This run uses the IHP SG13G2 PDK with a modified .lib file. The gates' delay, capacitance and power values were changed, so the results differ from those of the original IHP SG13G2. The other PDK files (.lef, .gds, wire RC) are unchanged.

`config.mk`:
```
export PLATFORM = ihp-sg13g2
export DESIGN_NAME = serial_sub
export DESIGN_NICKNAME = d
export VERILOG_FILES = /design/src/rtl/serial_sub.sv
export SDC_FILE = /design/constraint.sdc
export NUM_CORES = 1
export LEC_CHECK = 0
export ABC_AREA = 1
export BUFFER_PORTS_ARGS = -buffer_cell sg13g2_buf_2
export CAP_MARGIN = 5
export CORE_UTILIZATION = 51
export CTS_CLUSTER_SIZE = 7
export DETAILED_ROUTE_END_ITERATION = 8
export LIB_FILES = /design/modified/sg13g2_stdcell_typ_1p20V_25C.lib
export PLACE_DENSITY = 0.89
export SLEW_MARGIN = 20
export SYNTH_ARGS = -nofsm -noshare
export SYNTH_HDL_FRONTEND = slang
export SYNTH_SLANG_ARGS = --single-unit
```
`constraint.sdc`:
```
create_clock -name clk -period 0.8 [get_ports clk]
set_input_delay 0.04 -clock clk [delete_from_list [all_inputs] [get_ports clk]]
set_output_delay 0.04 -clock clk [all_outputs]
set_load 0.05 [all_outputs]
```
`src/rtl/serial_sub.sv`:
```
// rtl/serial_sub.sv - bit-serial subtractor, one full-subtractor slice per clock, LSB first
module serial_sub #(
    parameter int WIDTH = 8
) (
    input  logic             clk,
    input  logic             rst_n,
    input  logic             start,
    input  logic [WIDTH-1:0] a,
    input  logic [WIDTH-1:0] b,
    input  logic             bin,
    output logic             busy,
    output logic             done,
    output logic [WIDTH-1:0] diff,
    output logic             borrow
);

    localparam int CW = (WIDTH > 2) ? $clog2(WIDTH) : 1;

    typedef enum logic [1:0] {
        S_IDLE  = 2'd0,
        S_SHIFT = 2'd1,
        S_DONE  = 2'd2
    } state_t;

    state_t           state;
    state_t           state_next;
    logic [WIDTH-1:0] a_sr;
    logic [WIDTH-1:0] b_sr;
    logic [WIDTH-2:0] res_sr;
    logic [CW-1:0]    cnt;
    logic             br;

    logic             ai;
    logic             bi;
    logic             d;
    logic             br_next;
    logic [WIDTH-1:0] res_next;
    logic             load;
    logic             last;

    // Full-subtractor slice fed from the operand LSBs and the borrow flop.
    always_comb begin
        ai       = a_sr[0];
        bi       = b_sr[0];
        d        = ai ^ bi ^ br;
        br_next  = (~ai & bi) | (~(ai ^ bi) & br);
        res_next = {d, res_sr};
        load     = start && (state != S_SHIFT);
        last     = (state == S_SHIFT) && (cnt == CW'(WIDTH - 1));
    end

    always_ff @(posedge clk) begin
        if (!rst_n) begin
            state <= S_IDLE;
        end else begin
            state <= state_next;
        end
    end

    always_comb begin
        state_next = state;
        case (state)
            S_IDLE:  if (start) state_next = S_SHIFT;
            S_SHIFT: if (last) state_next = S_DONE;
            S_DONE:  state_next = start ? S_SHIFT : S_IDLE;
            default: state_next = S_IDLE;
        endcase
    end

    always_comb begin
        busy = (state == S_SHIFT);
        done = (state == S_DONE);
    end

    // diff/borrow are only written on the final slice, so they hold across the next operation.
    always_ff @(posedge clk) begin
        if (!rst_n) begin
            a_sr   <= '0;
            b_sr   <= '0;
            res_sr <= '0;
            cnt    <= '0;
            br     <= 1'b0;
            diff   <= '0;
            borrow <= 1'b0;
        end else if (load) begin
            a_sr   <= a;
            b_sr   <= b;
            res_sr <= '0;
            cnt    <= '0;
            br     <= bin;
        end else if (state == S_SHIFT) begin
            a_sr   <= a_sr >> 1;
            b_sr   <= b_sr >> 1;
            res_sr <= res_next[WIDTH-1:1];
            cnt    <= cnt + CW'(1);
            br     <= br_next;
            if (last) begin
                diff   <= res_next;
                borrow <= br_next;
            end
        end
    end

endmodule
```
`ihp-sg13g2_excerpts/config.mk`:
```
# Excerpt of ihp-sg13g2/config.mk
# The design's config.mk overrides what is set with ?=.
export DONT_USE_CELLS += \
sg13g2_lgcp_1 \
sg13g2_sighold \
sg13g2_slgcp_1 \
sg13g2_dfrbp_2
export CORE_MARGIN ?= 17.5
export PLACE_DENSITY ?= 0.65
export MIN_ROUTING_LAYER    ?= Metal2
export MAX_ROUTING_LAYER    ?= Metal5
```
`ihp-sg13g2_excerpts/tech.lef`:
```
# Excerpt of ihp-sg13g2/lef/sg13g2_tech.lef
LAYER Metal1
  TYPE ROUTING ;
  DIRECTION HORIZONTAL ;
  PITCH 0.42 ;
  WIDTH 0.16 ;
END Metal1
LAYER Metal2
  TYPE ROUTING ;
  DIRECTION VERTICAL ;
  PITCH 0.48 ;
  WIDTH 0.20 ;
END Metal2
LAYER Metal3
  TYPE ROUTING ;
  DIRECTION HORIZONTAL ;
  PITCH 0.42 ;
  WIDTH 0.20 ;
END Metal3
LAYER Metal4
  TYPE ROUTING ;
  DIRECTION VERTICAL ;
  PITCH 0.48 ;
  WIDTH 0.20 ;
END Metal4
LAYER Metal5
  TYPE ROUTING ;
  DIRECTION HORIZONTAL ;
  PITCH 0.42 ;
  WIDTH 0.20 ;
END Metal5
# Excerpt of ihp-sg13g2/lef/sg13g2_stdcell.lef
SITE CoreSite
  CLASS CORE ;
  SIZE 0.48 BY 3.78 ;
END CoreSite
```
`ihp-sg13g2_excerpts/setRC.tcl`:
```
# Excerpt of ihp-sg13g2/setRC.tcl
# Resistance in kohm and capacitance in pF, per um of wire. Final timing uses extracted values instead.
set_layer_rc -layer Metal2 -resistance 2.53519E-03 -capacitance 1.69121E-04
set_layer_rc -layer Metal3 -resistance 1.54329E-03 -capacitance 1.82832E-04
set_layer_rc -layer Metal4 -resistance 6.31424E-04 -capacitance 1.66454E-04
set_layer_rc -layer Metal5 -resistance 6.84051E-04 -capacitance 8.57431E-05
set_wire_rc -signal -resistance 2.07259E-03 -capacitance 1.73072E-04
set_wire_rc -clock -resistance 2.48603E-03 -capacitance 1.44812E-04
```
`ihp-sg13g2_excerpts/modified/cells.lib`:
```
/* modified .lib: these are not the original PDK's values */
/* An excerpt, not the whole library; the values are the modified ones that the flow read. Cells:
   for some kinds of gate, the type with the most instances after synthesis of run 1. It also covers
   part of the worst setup path after layout of run 1. Delay tables are given for some arcs of that
   path, cut to the rows and columns near its slews and loads. The other tables are samples, cut to
   their first index points. Other cells, attributes and tables are omitted. */
/* /design/modified/sg13g2_stdcell_typ_1p20V_25C.lib (modified) */
library (sg13g2_stdcell_typ_1p20V_25C) {
  delay_model : table_lookup;
  capacitive_load_unit (1,pf);
  leakage_power_unit : "1pW";
  time_unit : "1ns";
  voltage_unit : "1V";
  nom_voltage : 1.2;
  power_lut_template (POWER_7x7ds1) {
    variable_1 : input_transition_time;
    variable_2 : total_output_net_capacitance;
  }
  lu_table_template (TIMING_DELAY_7x7ds1) {
    variable_1 : input_net_transition;
    variable_2 : total_output_net_capacitance;
  }
  power_lut_template (passive_POWER_7x1ds1) {
    variable_1 : input_transition_time;
  }
  cell (sg13g2_a21oi_1) {
    area : 9.072;
    cell_leakage_power : 194.611;
    pin (Y) {
      direction : "output";
      function : "!((A1*A2)+B1)";
      timing () {
        related_pin : "A1";
        timing_sense : negative_unate;
        timing_type : combinational;
        cell_rise (TIMING_DELAY_7x7ds1) {
          index_1 ("0.0186, 0.0966, 0.174");
          index_2 ("0.001, 0.0234");
          values ( \
            "0.0670816, 0.255545", \
            "0.103886, 0.301962", \
            "0.124033, 0.340986" \
          );
        }
      }
    }
    pin (A1) {
      direction : "input";
      capacitance : 0.00313448;
    }
    pin (A2) {
      direction : "input";
      capacitance : 0.00317147;
    }
    pin (B1) {
      direction : "input";
      capacitance : 0.00299342;
    }
  }
  cell (sg13g2_buf_2) {
    area : 9.072;
    cell_leakage_power : 206.961;
    pin (X) {
      direction : "output";
      function : "A";
    }
    pin (A) {
      direction : "input";
      capacitance : 0.00259307;
    }
  }
  cell (sg13g2_buf_8) {
    area : 23.5872;
    pin (X) {
      direction : "output";
      function : "A";
      timing () {
        related_pin : "A";
        timing_sense : positive_unate;
        timing_type : combinational;
        cell_fall (TIMING_DELAY_7x7ds1) {
          index_1 ("0.0186, 0.0966");
          index_2 ("0.001, 0.1872");
          values ( \
            "0.0655624, 0.133727", \
            "0.104206, 0.173629" \
          );
        }
      }
    }
    pin (A) {
      direction : "input";
      capacitance : 0.00848012;
    }
  }
  cell (sg13g2_dfrbpq_1) {
    area : 48.9888;
    cell_leakage_power : 806.615;
    pin (Q) {
      direction : "output";
      function : "IQ";
    }
    pin (CLK) {
      direction : "input";
      capacitance : 0.00243732;
      internal_power () {
        rise_power (passive_POWER_7x1ds1) {
          index_1 ("0.0186, 0.0966, 0.174");
          values ( \
            "0.00994212, 0.00959445, 0.00961821" \
          );
        }
      }
    }
    pin (D) {
      direction : "input";
      capacitance : 0.00124927;
    }
    pin (RESET_B) {
      direction : "input";
      capacitance : 0.00447626;
    }
    ff (IQ,IQN) {
      clear : "RESET_B'";
      clocked_on : "CLK";
      next_state : "D";
    }
  }
  cell (sg13g2_dfrbpq_2) {
    area : 50.8032;
    pin (Q) {
      direction : "output";
      function : "IQ";
      timing () {
        related_pin : "CLK";
        timing_sense : non_unate;
        timing_type : rising_edge;
        cell_fall (TIMING_DELAY_7x7ds1) {
          index_1 ("0.0186, 0.0966");
          index_2 ("0.001, 0.0468, 0.078");
          values ( \
            "0.131769, 0.181044, 0.20874", \
            "0.161455, 0.210672, 0.238399" \
          );
        }
      }
    }
    pin (CLK) {
      direction : "input";
      capacitance : 0.00244557;
    }
    pin (D) {
      direction : "input";
      capacitance : 0.00125249;
    }
    pin (RESET_B) {
      direction : "input";
      capacitance : 0.00451503;
    }
    ff (IQ,IQN) {
      clear : "RESET_B'";
      clocked_on : "CLK";
      next_state : "D";
    }
  }
  cell (sg13g2_inv_1) {
    area : 5.4432;
    cell_leakage_power : 55.4428;
    pin (Y) {
      direction : "output";
      function : "!(A)";
    }
    pin (A) {
      direction : "input";
      capacitance : 0.00318287;
    }
  }
  cell (sg13g2_inv_4) {
    area : 10.8864;
    pin (Y) {
      direction : "output";
      function : "!(A)";
      timing () {
        related_pin : "A";
        timing_sense : negative_unate;
        timing_type : combinational;
        cell_rise (TIMING_DELAY_7x7ds1) {
          index_1 ("0.0186, 0.0966, 0.174");
          index_2 ("0.001, 0.0936");
          values ( \
            "0.0175455, 0.0886301", \
            "0.0326193, 0.133165", \
            "0.0398694, 0.168357" \
          );
        }
      }
    }
    pin (A) {
      direction : "input";
      capacitance : 0.0124554;
    }
  }
  cell (sg13g2_nand2_1) {
    area : 7.2576;
    cell_leakage_power : 141.367;
    pin (Y) {
      direction : "output";
      function : "!(A*B)";
      internal_power () {
        related_pin : "B";
        rise_power (POWER_7x7ds1) {
          index_1 ("0.0186, 0.0966, 0.174");
          index_2 ("0.001, 0.0234");
          values ( \
            "0.00149616, 0.00160932", \
            "0.00137915, 0.00150491", \
            "0.00146838, 0.00145761" \
          );
        }
      }
    }
    pin (A) {
      direction : "input";
      capacitance : 0.00372285;
    }
    pin (B) {
      direction : "input";
      capacitance : 0.00384177;
    }
  }
  cell (sg13g2_nand2_2) {
    area : 10.8864;
    pin (Y) {
      direction : "output";
      function : "!(A*B)";
      timing () {
        related_pin : "A";
        timing_sense : negative_unate;
        timing_type : combinational;
        cell_fall (TIMING_DELAY_7x7ds1) {
          index_1 ("0.0186, 0.0966, 0.174");
          index_2 ("0.001, 0.0468, 0.078");
          values ( \
            "0.026371, 0.122063, 0.185236", \
            "0.046231, 0.161391, 0.225331", \
            "0.0574364, 0.195551, 0.263414" \
          );
        }
      }
    }
    pin (A) {
      direction : "input";
      capacitance : 0.00721319;
    }
    pin (B) {
      direction : "input";
      capacitance : 0.00736994;
    }
  }
  cell (sg13g2_nor2_1) {
    area : 7.2576;
    cell_leakage_power : 125.214;
    pin (Y) {
      direction : "output";
      function : "!(A+B)";
      internal_power () {
        related_pin : "B";
        rise_power (POWER_7x7ds1) {
          index_1 ("0.0186, 0.0966");
          index_2 ("0.001, 0.0234");
          values ( \
            "0.00180351, 0.00214083", \
            "0.00173615, 0.00193633" \
          );
        }
      }
    }
    pin (A) {
      direction : "input";
      capacitance : 0.00291905;
    }
    pin (B) {
      direction : "input";
      capacitance : 0.0028023;
    }
  }
  cell (sg13g2_nor3_1) {
    area : 9.072;
    pin (Y) {
      direction : "output";
      function : "!(A+B+C)";
      timing () {
        related_pin : "C";
        timing_sense : negative_unate;
        timing_type : combinational;
        cell_fall (TIMING_DELAY_7x7ds1) {
          index_1 ("0.0186, 0.0966, 0.174");
          index_2 ("0.001, 0.0234");
          values ( \
            "0.0193299, 0.0593787", \
            "0.038413, 0.0967488", \
            "0.0484463, 0.124567" \
          );
        }
      }
    }
    pin (A) {
      direction : "input";
      capacitance : 0.00289054;
    }
    pin (B) {
      direction : "input";
      capacitance : 0.00290137;
    }
    pin (C) {
      direction : "input";
      capacitance : 0.00278281;
    }
  }
  cell (sg13g2_o21ai_1) {
    area : 9.072;
    cell_leakage_power : 198.825;
    pin (Y) {
      direction : "output";
      function : "!((A1+A2)*B1)";
      timing () {
        related_pin : "A1";
        timing_sense : negative_unate;
        timing_type : combinational;
        cell_rise (TIMING_DELAY_7x7ds1) {
          index_1 ("0.0186, 0.0966");
          index_2 ("0.001, 0.0234");
          values ( \
            "0.0855571, 0.286243", \
            "0.122046, 0.327721" \
          );
        }
      }
    }
    pin (A1) {
      direction : "input";
      capacitance : 0.00310183;
    }
    pin (A2) {
      direction : "input";
      capacitance : 0.00307335;
    }
    pin (B1) {
      direction : "input";
      capacitance : 0.00295286;
    }
  }
  cell (sg13g2_tiehi) {
    area : 7.2576;
    cell_leakage_power : 67.9373;
    pin (L_HI) {
      direction : "output";
      function : "1";
    }
  }
  cell (sg13g2_xnor2_1) {
    area : 14.5152;
    cell_leakage_power : 325.261;
    pin (Y) {
      direction : "output";
      function : "!(A^B)";
      timing () {
        related_pin : "A";
        timing_sense : non_unate;
        timing_type : combinational;
        cell_rise (TIMING_DELAY_7x7ds1) {
          index_1 ("0.0186, 0.0966, 0.174");
          index_2 ("0.001, 0.0234");
          values ( \
            "0.0440608, 0.150996", \
            "0.0663696, 0.177052", \
            "0.0802282, 0.199557" \
          );
        }
      }
    }
    pin (A) {
      direction : "input";
      capacitance : 0.0069148;
    }
    pin (B) {
      direction : "input";
      capacitance : 0.00625862;
    }
  }
}
```
(results with the modified .lib)
### Yosys cells after proc, flatten, opt, wreduce, memory -nomap -nowiden

Index checks and enable logic that the tools add are counted.

* add/sub/neg operators: 1
* multipliers: 0
* div/mod/pow operators: 0
* order comparisons: 0
* eq/ne operators: 6
* shift operators: 0
* mux-type cells: 10
* bitwise operators: 9
* reductions and logical operators: 7

Operator list (count)
* 2-to-1 mux 8 bit: 4
* one-hot mux 2 bit (3 select lines): 1
* 2-to-1 mux 2 bit: 2
* != test 2 x 1 -> 1 bit, second input constant: 2
* NOT 1 bit: 4
* adder 3 x 1 -> 3 bit, second input constant: 1
* == test 3 bit, second input constant: 1
* 2-to-1 mux 1 bit: 3
* AND reduction 3 bit: 1
* bitwise AND 1 bit: 2
* == test 2 x 1 -> 1 bit, second input constant: 1
* == test 2 bit, second input constant: 1
* logical AND 1 bit: 2
* logical NOT 2 bit: 1
* != test 2 bit, second input constant: 1
* AND reduction 2 bit: 1
* nonzero test 2 bit: 1
* OR reduction 2 bit: 1
* XOR 1 bit: 2
* bitwise OR 1 bit: 1

* bits in registers: 38
* latch bits: 0
* bits in writable memories: 0
* memory bits (read-only): 0
* output and inout port bits: 11
* logic and storage cells: 41
* memories kept: 0

### Depth between registers and ports, before layout

Gate-level depths: netlist of run 1.

* depth in word-level cells: 6
* mapped depth: 8
* mapped depth without buffers: 7

### Worst setup path before layout of run 1

No wires, ideal clock.

* kind: reg-to-reg
* start: reg state[0]
* end: reg state[0]
* library setup time: 0.095 ns
* data arrival time: 0.669 ns
* required time: 0.705 ns
* path slack: 0.036 ns
* stages on the path, launching flop included: 5
* path buffers: 1
* path through: dfrbpq_1 -> nor2b_2 -> buf_2 -> a21oi_1 -> nor2_1

* word-level cells in the longest chain between the ends: 4

RTL lines
* from (decl): RTL line 25 `state_t state;`
* from (signal assigned): RTL line 56 `state <= state_next;`
* == test 2 x 1 -> 1 bit (*)
* net busy: RTL line 11 `output logic busy,`
* logical AND 1 bit: RTL line 49 `last = (state == S_SHIFT) && (cnt == CW'(WIDTH - 1));`
* != test 2 x 1 -> 1 bit (no line)
* AND reduction 2 bit (no line)

Mark *: on every way through the listed nets, which the timed path passes. The rest lies on a longest branch.
A chain may end at the register's enable or synchronous reset.

### Final worst setup path of run 1

* start: reg state[1]
* end: reg diff[2]

* word-level cells in the longest chain between the ends: 4

RTL lines
* != test 2 x 1 -> 1 bit: RTL line 48 `load = start && (state != S_SHIFT);`
* logical AND 1 bit: RTL line 48
* NOT 1 bit (no line)
* AND reduction 3 bit (no line) (*)
* to (signal assigned): RTL line 98 `diff <= res_next;`
* to (decl): RTL line 13 `output logic [WIDTH-1:0] diff,`

Mark *: on every way between the ends. The rest lies on a longest branch, timed or not.

### Use of the excerpt's cells after synthesis of run 1

Cells by type
* nor2_1: count 74, area of all instances 537.1 um^2
* dfrbpq_1: count 38, area of all instances 1861.6 um^2
* nor3_1: count 26, area of all instances 235.9 um^2
* inv_1: count 19, area of all instances 103.4 um^2
* nand2_1: count 17, area of all instances 123.4 um^2
* a21oi_1: count 7, area of all instances 63.5 um^2
* buf_2: count 4, area of all instances 36.3 um^2
* nand2_2: count 3, area of all instances 32.7 um^2
* xnor2_1: count 1, area of all instances 14.5 um^2
* o21ai_1: count 1, area of all instances 9.1 um^2
* tiehi: count 1, area of all instances 7.3 um^2
* types not in the excerpt (10): count 39, area of all instances 368.3 um^2
* total: count 230, area of all instances 3392.9 um^2

### Slew, load and delay along the final worst setup path of run 1

Extracted parasitics: loads include the wires, and delays are computed at the effective capacitance, not at the whole load.

* kind: reg-to-reg
* clock arrival at the launching flip-flop: 0.2278 ns

Arc by arc
* dfrbpq_2: arc CLK -> Q, transitions rise -> fall, input wire delay 0.0000 ns, slew at the input 0.0400 ns, fanout 2, load 0.0208 pF, arc delay 0.1610 ns, output arrival 0.3888 ns
* inv_4: arc A -> Y, transitions fall -> rise, input wire delay 0.0003 ns, slew at the input 0.0352 ns, fanout 2, load 0.0131 pF, arc delay 0.0308 ns, output arrival 0.4199 ns
* nand2_2: arc A -> Y, transitions rise -> fall, input wire delay 0.0001 ns, slew at the input 0.0244 ns, fanout 7, load 0.0388 pF, arc delay 0.1076 ns, output arrival 0.5276 ns
* nor2_2: arc A -> Y, transitions fall -> rise, input wire delay 0.0004 ns, slew at the input 0.1178 ns, fanout 2, load 0.0125 pF, arc delay 0.0856 ns, output arrival 0.6136 ns
* nand2_2: arc A -> Y, transitions rise -> fall, input wire delay 0.0001 ns, slew at the input 0.0608 ns, fanout 4, load 0.0257 pF, arc delay 0.0943 ns, output arrival 0.7080 ns
* buf_8: arc A -> X, transitions fall -> fall, input wire delay 0.0001 ns, slew at the input 0.0864 ns, fanout 7, load 0.0449 pF, arc delay 0.1153 ns, output arrival 0.8234 ns
* nor2_2: arc B -> Y, transitions fall -> rise, input wire delay 0.0005 ns, slew at the input 0.0344 ns, fanout 1, load 0.0068 pF, arc delay 0.0434 ns, output arrival 0.8674 ns
* nor3_1: arc C -> Y, transitions rise -> fall, input wire delay 0.0001 ns, slew at the input 0.0382 ns, fanout 1, load 0.0032 pF, arc delay 0.0284 ns, output arrival 0.8959 ns

* data arrival time: 0.8959 ns
* required time: 0.9337 ns
* path slack: 0.0378 ns

(results with the modified .lib)
==> impl_metrics.yaml, run 1 <==
status:
  status: "complete, no violations"
sta:
  min_period_over_period_pct: 95.3
  setup_viol: 0
  max_freq_mhz: 1310
  tightest_slew_ns: 0.146
  drv_fanout: 0
  period_needed_ns: 0.762
  setup_ws_ns: 0.0378
  hold_slack_ns: 0.0104
  rsz0062_at_grt: "true"
  slew_viol_final: 0
  finalHoldViolations: 0
  clock_skew_ns: 0.00696
  relSlewSlack_pct: 94.2
detailed_routing:
  first_pass_iters: 4
  drt-initial-drc-count: 81
  wire_per_inst_um: 17.7
  drc: 0
  totalWireLength_um: 5710
  viasPerCell: 4.89
  ant_nets: 0
  vias: 1574
finish:
  synthToLayoutAreaGrowth_pct: 28.1
  diodes: 0
  drive_gt1_share_pct: 23.6
  finish.utilization_pct: 67.5
  fin_nets: 342
floorplanning:
  initial_core_util_pct: 52.7
  die_w_um: 117
  tapCellCount: 0
  core_area_um2: 6440
  die_h_um: 117
  row_count: 21
  die_area_um2: 13600
  pin_count: 31
power:
  peakVddDrop_mv: 6.83
  leakage_nw: 191
  power_density_nw_per_um2: 805
  power_w: 0.00350
critical_path:
  slowest_delay_ns: 0.16
  cp-start-kind: "register"
  cp-end-kind: "register"
  required_ns: 0.93
  rrSetupSlack_ns: 0.04
  critical_path_class: "reg -> reg"
  path_depth: 7
  rr_endpoint: "diff[2]$_SDFFE_PN0P_"
  ff2ff_path_depth: 7
  critPathBufInv: 2
  crit_slowest_cell: "dfrbpq_2"
  r2r-start: "state[1]$_SDFFE_PN0P_"
  critical_path.cell_chain: "inv_4 > nand2_2 > nor2_2 > nand2_2 > buf_8 > nor2_2 > nor3_1"
  crit_fanout: 7
  worstPathArrival_ns: 0.90
  cp_top_family: "simple AND/OR/NAND/NOR gates"
clock_tree:
  clock-root-buffer: "buf_4"
  htreeDepth: 3
  cts_tree: "done"
  cts_buffers: 9
  cts.path.max_buffers: 2
  cts.sinks: 38
  clk_pin_slew_ns: 0.04
  clock_latency_ns: 0.23
logic_synthesis:
  synth_comb_area_leader: "simple AND/OR/NAND/NOR gates"
  yosysUniqueCellTypes: 21
  yosysWarnings: 1
  synth-simple-area-share_pct: 36.1
  synth_cells: 230
  synthMuxAreaShare_pct: 0
  synthXorXnorAreaFrac_pct: 0.856
  synth-seq-cells: 38
  seq_area_frac_synth_pct: 54.9
  syn_area_um2: 3390
  avgSynthCellArea_um2: 14.8
  synth-compound-area-share_pct: 2.14
min_path:
  hold-path-cell-count: 4
  hp-class: "in -> reg"
  min_to: "a_sr[7]$_SDFFE_PN0P_"
  hp-start: "a[7]"
grt:
  grt_max_degree: 9
  grt_pass1_wl_um: 9420
  grt_overflow: 0
  grt_antenna_before_repair: 0
  grt_pass1_vias: 1569
  grt.total_usage_pct: 6.22
placement:
  portBuffers: 30
  gp_congestion: 0.485
  pre_cts_ws_ns: -0.0178
  dpl.hpwl_um: 4340
flow_run:
  maxCapViolCount: 0
-- kinds of logic after synthesis --
logic type | after synthesis
buffers and inverters | 30
AOI/OAI and AO/OA | 8
and+or+nand+nor | 151
DFF | 38
xor gates and xnor gates | 2
other | 1
-- what timing repair did --
item | CTS | global route
endpoints found under the setup margin | 6 | 32
resized for setup | 1 | 23
hold buffers | 2 | 0
pin swaps | 0 | 1
setup buffers | 0 | 1
endpoints found under the hold margin | 4 | 0
-- Yosys cell counts (all sizes together) --
cell    instances  area [µm²]
nor2b          25         230
nor2           77         570
xnor2           1        14.5
dfrbpq         38        1860
tiehi           1        7.26
nor3           26         236
nand2          20         156
nand2b          2        23.6
nand3           1        9.07
o21ai           1        9.07
inv            22         125
a21oi           7        63.5
xor2            1        14.5
buf             8        72.6
-- report_power, final --
part	switching [W]	total [W]	internal, W
sequential	0.0000185	0.00240	0.00238
clock	0.000390	0.000798	0.000408
combinational	0.000177	0.000304	0.000127
total	0.000586	0.00350	0.00291
-- through the flow --
| stage | cell area, µm² | setup TNS, ns | cells |
|---|---|---|---|
| after CTS | 4240 | 0 | 321 |
| after global routing | 4350 | -0.131 | 322 |
| final | 4350 | 0 | 322 |
| after detailed placement | 4060 | -0.0270 | 308 |
| after global placement | 4060 | 0 | 308 |
| after floorplan | 3660 | 0 | 267 |
-- sequential cells by signal, indices dropped and copies added (netlist names) --
name and flops:
a_sr 8, borrow 1, cnt 3, state 2, diff 8, res_sr 7, b_sr 8, br 1
-- metal layers --
metal / global-route usage (%) / vias to the layer above / wire (µm)
Metal1: - / 882 / -
Metal2: 16.7 / 664 / 3270
Metal3: 9.20 / 28 / 2270
Metal4: 0 / 0 / 175
Metal5: 0 / - / 0
-- final cells by class --
class / instances / area [µm²]
multi-input combinational: 161 / 1380
fill: 337 / 2090
tie: 38 / 276
timing repair buffer: 52 / 548
clock buffer: 11 / 149
sequential: 38 / 1870
inverter: 22 / 132
-- cells in the final DEF, fill, tap and decap left out, types with 2 or more instances in the layout --
master / instances
dfrbpq_1: 36
nor3_2: 3
dfrbpq_2: 2
a21oi_1: 7
tiehi: 38
buf_4: 10
nand2_1: 17
buf_1: 9
nor3_1: 23
inv_4: 2
dlygate4sd3_1: 2
nand2_2: 3
nor2_2: 11
nor2_1: 66
buf_2: 37
inv_1: 19
nor2b_1: 24
buf_8: 5
-- worst max-delay path by stage --
stage / startpoint / end
after global routing: state[1]$_SDFFE_PN0P_ / diff[2]$_SDFFE_PN0P_
after floorplan: state[0]$_SDFFE_PN0P_ / state[0]$_SDFFE_PN0P_
final: state[1]$_SDFFE_PN0P_ / diff[2]$_SDFFE_PN0P_
after CTS: state[0]$_SDFFE_PN0P_ / a_sr[0]$_SDFFE_PN0P_
after detailed placement: state[0]$_SDFFE_PN0P_ / res_sr[0]$_SDFFE_PP0P_
after global placement: state[0]$_SDFFE_PN0P_ / res_sr[4]$_SDFFE_PP0P_
-- tightest hold or removal path: stages --
cell	delay, ns
buf_2	0.06
nor2b_1	0.05
nor2_1	0.04
nor2_1	0.03
Power figures use the tool's default switching activity.
==> run 2: changes to the inputs <==
--- a/config.mk
+++ b/config.mk
@@ -8,11 +8,13 @@
 export ABC_AREA = 1
 export BUFFER_PORTS_ARGS = -buffer_cell sg13g2_buf_2
 export CAP_MARGIN = 5
-export CORE_UTILIZATION = 51
+export CELL_PAD_IN_SITES_DETAIL_PLACEMENT = 1
+export CELL_PAD_IN_SITES_GLOBAL_PLACEMENT = 2
+export CORE_UTILIZATION = 32
 export CTS_CLUSTER_SIZE = 7
 export DETAILED_ROUTE_END_ITERATION = 8
 export LIB_FILES = /design/modified/sg13g2_stdcell_typ_1p20V_25C.lib
-export PLACE_DENSITY = 0.89
+export PLACE_DENSITY = 0.87
 export SLEW_MARGIN = 20
 export SYNTH_ARGS = -nofsm -noshare
 export SYNTH_HDL_FRONTEND = slang
(results with the modified .lib)
==> impl_metrics.yaml, run 2 (synthesized netlist as in run 1, its figures left out) <==
sta:
  drv_fanout: 0
  setup_ws_ns: 0.00645
  hold_slack_ns: 0.0215
  clock_skew_ns: 0.00691
  min_period_over_period_pct: 99.2
  rsz0062_at_grt: "true"
  period_needed_ns: 0.794
  max_freq_mhz: 1260
  slew_viol_final: 0
  setup_viol: 0
  finalHoldViolations: 0
  tightest_slew_ns: 0.171
  relSlewSlack_pct: 93.2
power:
  power_frac_seq_pct: 65.7
  leakage_nw: 390
  internal_power_w: 0.00299
  switching_share_pct: 18.1
  power_w: 0.00365
  switchingPower_w: 0.000659
  comb_power_share_pct: 11.4
  power_density_nw_per_um2: 774
  p_clk_share_pct: 22.9
  peakVddDrop_mv: 8.10
finish:
  reg_top3: "a_sr (8), b_sr (8), diff (8)"
  seqCellArea_um2: 1870
  drive_gt1_share_pct: 27.5
  synthToLayoutAreaGrowth_pct: 38.9
  layout_common_cells: "nor2_1 (66), buf_2 (39), tiehi (38), dfrbpq_1 (36), nor2b_1 (24)"
  mostFrequentLayoutCell: "nor2_1"
  fin_nets: 362
  instances_no_fill: 342
  fillers: 737
  diodes: 0
  multi_input_area_um2: 1430
  finish.utilization_pct: 46.9
floorplanning:
  core_area_um2: 10000
  die_h_um: 138
  die_w_um: 138
  tapCellCount: 0
  pin_count: 31
  row_count: 26
  die_area_um2: 19000
  initial_core_util_pct: 33.8
critical_path:
  cp-end-kind: "register"
  required_ns: 0.92
  crit_fanout: 5
  crit_end: "res_sr[0]$_SDFFE_PP0P_"
  r2r-start: "state[0]$_SDFFE_PN0P_"
  rrSetupSlack_ns: 0.006
  cp-start-kind: "register"
  rr_endpoint: "res_sr[0]$_SDFFE_PP0P_"
  worstPathArrival_ns: 0.91
  critical_path_class: "reg -> reg"
  startpoint: "state[0]$_SDFFE_PN0P_"
  ff2ff_path_depth: 5
status:
  status: "complete, no violations"
clock_tree:
  clock_latency_ns: 0.23
  cts.sinks: 38
  cts_tree: "done"
  clock-root-buffer: "buf_4"
  cts_buffers: 9
  htreeDepth: 3
  cts.path.max_buffers: 2
  clk_pin_slew_ns: 0.05
grt:
  grt_pass1_vias: 1770
  grt_max_degree: 9
  grt.total_usage_pct: 4.90
  grt_pass1_wl_um: 10500
  grt_overflow: 0
  grt_antenna_before_repair: 0
detailed_routing:
  drc: 0
  drt-initial-drc-count: 51
  wire_per_inst_um: 20.1
  first_pass_iters: 4
  vias: 1641
  totalWireLength_um: 6870
  viasPerCell: 4.80
  ant_nets: 0
placement:
  gp_congestion: 0.473
  portBuffers: 30
  dpl.hpwl_um: 4820
  numPlacedInstances: 309
  pre_cts_ws_ns: -0.00995
min_path:
  hp-class: "in -> reg"
flow_run:
  maxCapViolCount: 0
## run 2: worst min path at each step
stage | start | to | cells after the start
after floorplan | rst_n | br$_SDFFE_PN0P_ | 1
after global routing | b[6] | b_sr[6]$_SDFFE_PN0P_ | 4
final | b[6] | b_sr[6]$_SDFFE_PN0P_ | 4
after CTS | b[7] | b_sr[7]$_SDFFE_PN0P_ | 4
after global placement | rst_n | diff[7]$_SDFFE_PN0P_ | 3
after detailed placement | rst_n | borrow$_SDFFE_PN0P_ | 3
## run 2: routing by layer
| layer | part of all wire (%) | vias up | global-route usage [%] | wire, µm |
|---|---|---|---|---|
| Metal4 | 1.3 | 0 | 0 | 87 |
| Metal5 | 0 | - | 0 | 0 |
| Metal3 | 40 | 12 | 7.39 | 2760 |
| Metal1 | - | 922 | - | - |
| Metal2 | 58 | 707 | 12.9 | 4020 |
## run 2: area by class of cell
class                   instances  share of cell area (%)
tie cells                      38                    5.85
inverters                      22                    2.89
repair buffers                 72                    18.2
multi-input cells             161                    30.3
clock buffers                  11                    3.16
flip-flops and latches         38                    39.6
## run 2: through the flow
| step | setup TNS (ns) | area (µm²) |
|---|---|---|
| after floorplan | 0 | 3660 |
| after global placement | 0 | 4130 |
| after detailed placement | -0.0542 | 4130 |
| after CTS | 0 | 4400 |
| after global routing | -0.734 | 4710 |
| final | 0 | 4710 |
## run 2: power by group through the flow
stage / Clock [W] / Combinational, W / Sequential, W
final: 0.000836 / 0.000416 / 0.00240
after global routing: 0.000957 / 0.000466 / 0.00240
after CTS: 0.000860 / 0.000344 / 0.00240
after detailed placement: 0 / 0.000319 / 0.00242
after global placement: 0 / 0.000312 / 0.00242
after floorplan: 0 / 0.000184 / 0.00242
## run 2: critical path, cell delays in order, from the launching register on
cell      delay, ns
dfrbpq_2       0.17
nor2b_2        0.12
buf_8          0.11
buf_1          0.08
nand2_1        0.07
a21oi_1        0.13
## run 2: timing repair
action,in CTS,in global routing
gates resized for setup,8,35
setup buffers,5,14
setup endpoints to repair,15,31
pin swaps,1,5
hold buffers,2,1
hold endpoints to repair,4,1
==> run 3: changes to the inputs <==
--- a/config.mk
+++ b/config.mk
@@ -15,6 +15,7 @@
 export DETAILED_ROUTE_END_ITERATION = 8
 export LIB_FILES = /design/modified/sg13g2_stdcell_typ_1p20V_25C.lib
 export PLACE_DENSITY = 0.87
+export RECOVER_POWER = 50
 export SLEW_MARGIN = 20
 export SYNTH_ARGS = -nofsm -noshare
 export SYNTH_HDL_FRONTEND = slang
(results with the modified .lib)
==> impl_metrics.yaml, run 3 (synthesized netlist as in run 1, its figures left out) <==
detailed_routing:
  first_pass_iters: 4
  vias: 1637
  drc: 0
  drt-initial-drc-count: 42
  ant_nets: 0
  viasPerCell: 4.79
  wire_per_inst_um: 20.1
  totalWireLength_um: 6860
grt:
  grt_pass1_vias: 1770
  grt.total_usage_pct: 4.90
  grt_max_degree: 9
  grt_antenna_before_repair: 0
  grt_pass1_wl_um: 10500
  grt_overflow: 0
finish:
  fillers: 739
  fin_nets: 362
  final_area_um2: 4700
  layout_common_cells: "nor2_1 (66), tiehi (38), dfrbpq_1 (36), buf_2 (31), buf_1 (26)"
  reg_top3: "a_sr (8), b_sr (8), diff (8)"
  instances_no_fill: 342
  synthToLayoutAreaGrowth_pct: 38.5
  diodes: 0
  finish.utilization_pct: 46.8
  drive_gt1_share_pct: 25.1
  mostFrequentLayoutCell: "nor2_1"
clock_tree:
  clk_pin_slew_ns: 0.05
  htreeDepth: 3
  cts_buffers: 9
  clock_latency_ns: 0.23
  clock-root-buffer: "buf_4"
  cts.path.max_buffers: 2
  cts_tree: "done"
  cts.sinks: 38
placement:
  pre_cts_ws_ns: -0.00995
  numPlacedInstances: 309
  gp_congestion: 0.473
  placed_cell_area_um2: 4130
  portBuffers: 30
  dpl.hpwl_um: 4820
floorplanning:
  pin_count: 31
  initial_core_util_pct: 33.8
  tapCellCount: 0
  core_area_um2: 10000
  die_area_um2: 19000
  row_count: 26
  die_w_um: 138
  die_h_um: 138
flow_run:
  maxCapViolCount: 0
critical_path:
  crit_fanout: 5
  startpoint: "state[0]$_SDFFE_PN0P_"
  required_ns: 0.92
  r2r-start: "state[0]$_SDFFE_PN0P_"
  rrSetupSlack_ns: 0.006
  critical_path_class: "reg -> reg"
  worstPathArrival_ns: 0.91
  cp-end-kind: "register"
  cp-start-kind: "register"
sta:
  clock_skew_ns: 0.00691
  finalSetupTns_ns: 0
  finalHoldViolations: 0
  relSlewSlack_pct: 90.8
  drv_fanout: 0
  max_freq_mhz: 1260
  setup_ws_ns: 0.00645
  period_needed_ns: 0.794
  tightest_slew_ns: 0.230
  min_period_over_period_pct: 99.2
  slew_viol_final: 0
  setup_viol: 0
  rsz0062_at_grt: "true"
min_path:
  hp-start: "b[6]"
  hp-class: "in -> reg"
power:
  peakVddDrop_mv: 11.7
  power_density_nw_per_um2: 776
  leakage_nw: 390
status:
  status: "complete, no violations"
[run 3: cell count changes in the layout (fill, tap and decap cells not counted)]
cell / delta
buf_1: +8
buf_2: -8
[run 3: cell type report]
type	count	area, µm²	share of cell area (%)
Tie cell	38	276	5.87
Timing Repair Buffer	72	844	18.0
Multi-Input combinational cell	161	1430	30.4
Inverter	22	136	2.90
Clock buffer	11	149	3.17
Sequential cell	38	1870	39.7
[run 3: layer usage]
metal   vias to the layer above  wire length, µm  track usage (%)
Metal4                        0               87                0
Metal2                      703             4020             12.9
Metal3                       12             2760             7.39
Metal5                        -                0                0
Metal1                      922                -                -
[run 3: report_power, final]
group	total (W)	internal [W]	switching, W
clock	0.000836	0.000409	0.000427
combinational	0.000416	0.000202	0.000213
sequential	0.00240	0.00238	0.0000189
total	0.00365	0.00299	0.000659
[run 3: stage by stage]
step	total power, W	hold WS (ns)
2_1_floorplan	0.00260	0.110
3_3_place_gp	0.00273	0.214
3_5_place_dp	0.00274	0.215
4_1_cts	0.00360	0.00222
5_1_grt	0.00382	0.0134
6_report	0.00365	0.0215
[run 3: path summary, 6_finish.rpt]
check	cells after the start	end
max reg2reg	5	res_sr[0]$_SDFFE_PP0P_
min reg2reg	2	diff[1]$_SDFFE_PN0P_
min	4	b_sr[6]$_SDFFE_PN0P_
max	5	res_sr[0]$_SDFFE_PP0P_
[run 3: worst max-delay path, cell delays in order (launching register included)]
cell	delay (ns)
dfrbpq_2	0.17
nor2b_2	0.12
buf_8	0.11
buf_1	0.08
nand2_1	0.07
a21oi_1	0.13
[run 3: what timing repair did]
| action | in CTS | in global routing |
|---|---|---|
| setup buffers | 5 | 14 |
| hold endpoints to repair | 4 | 1 |
| setup endpoints to repair | 15 | 31 |
| gates resized for setup | 8 | 35 |
| hold buffers | 2 | 1 |
| pin swaps | 1 | 5 |
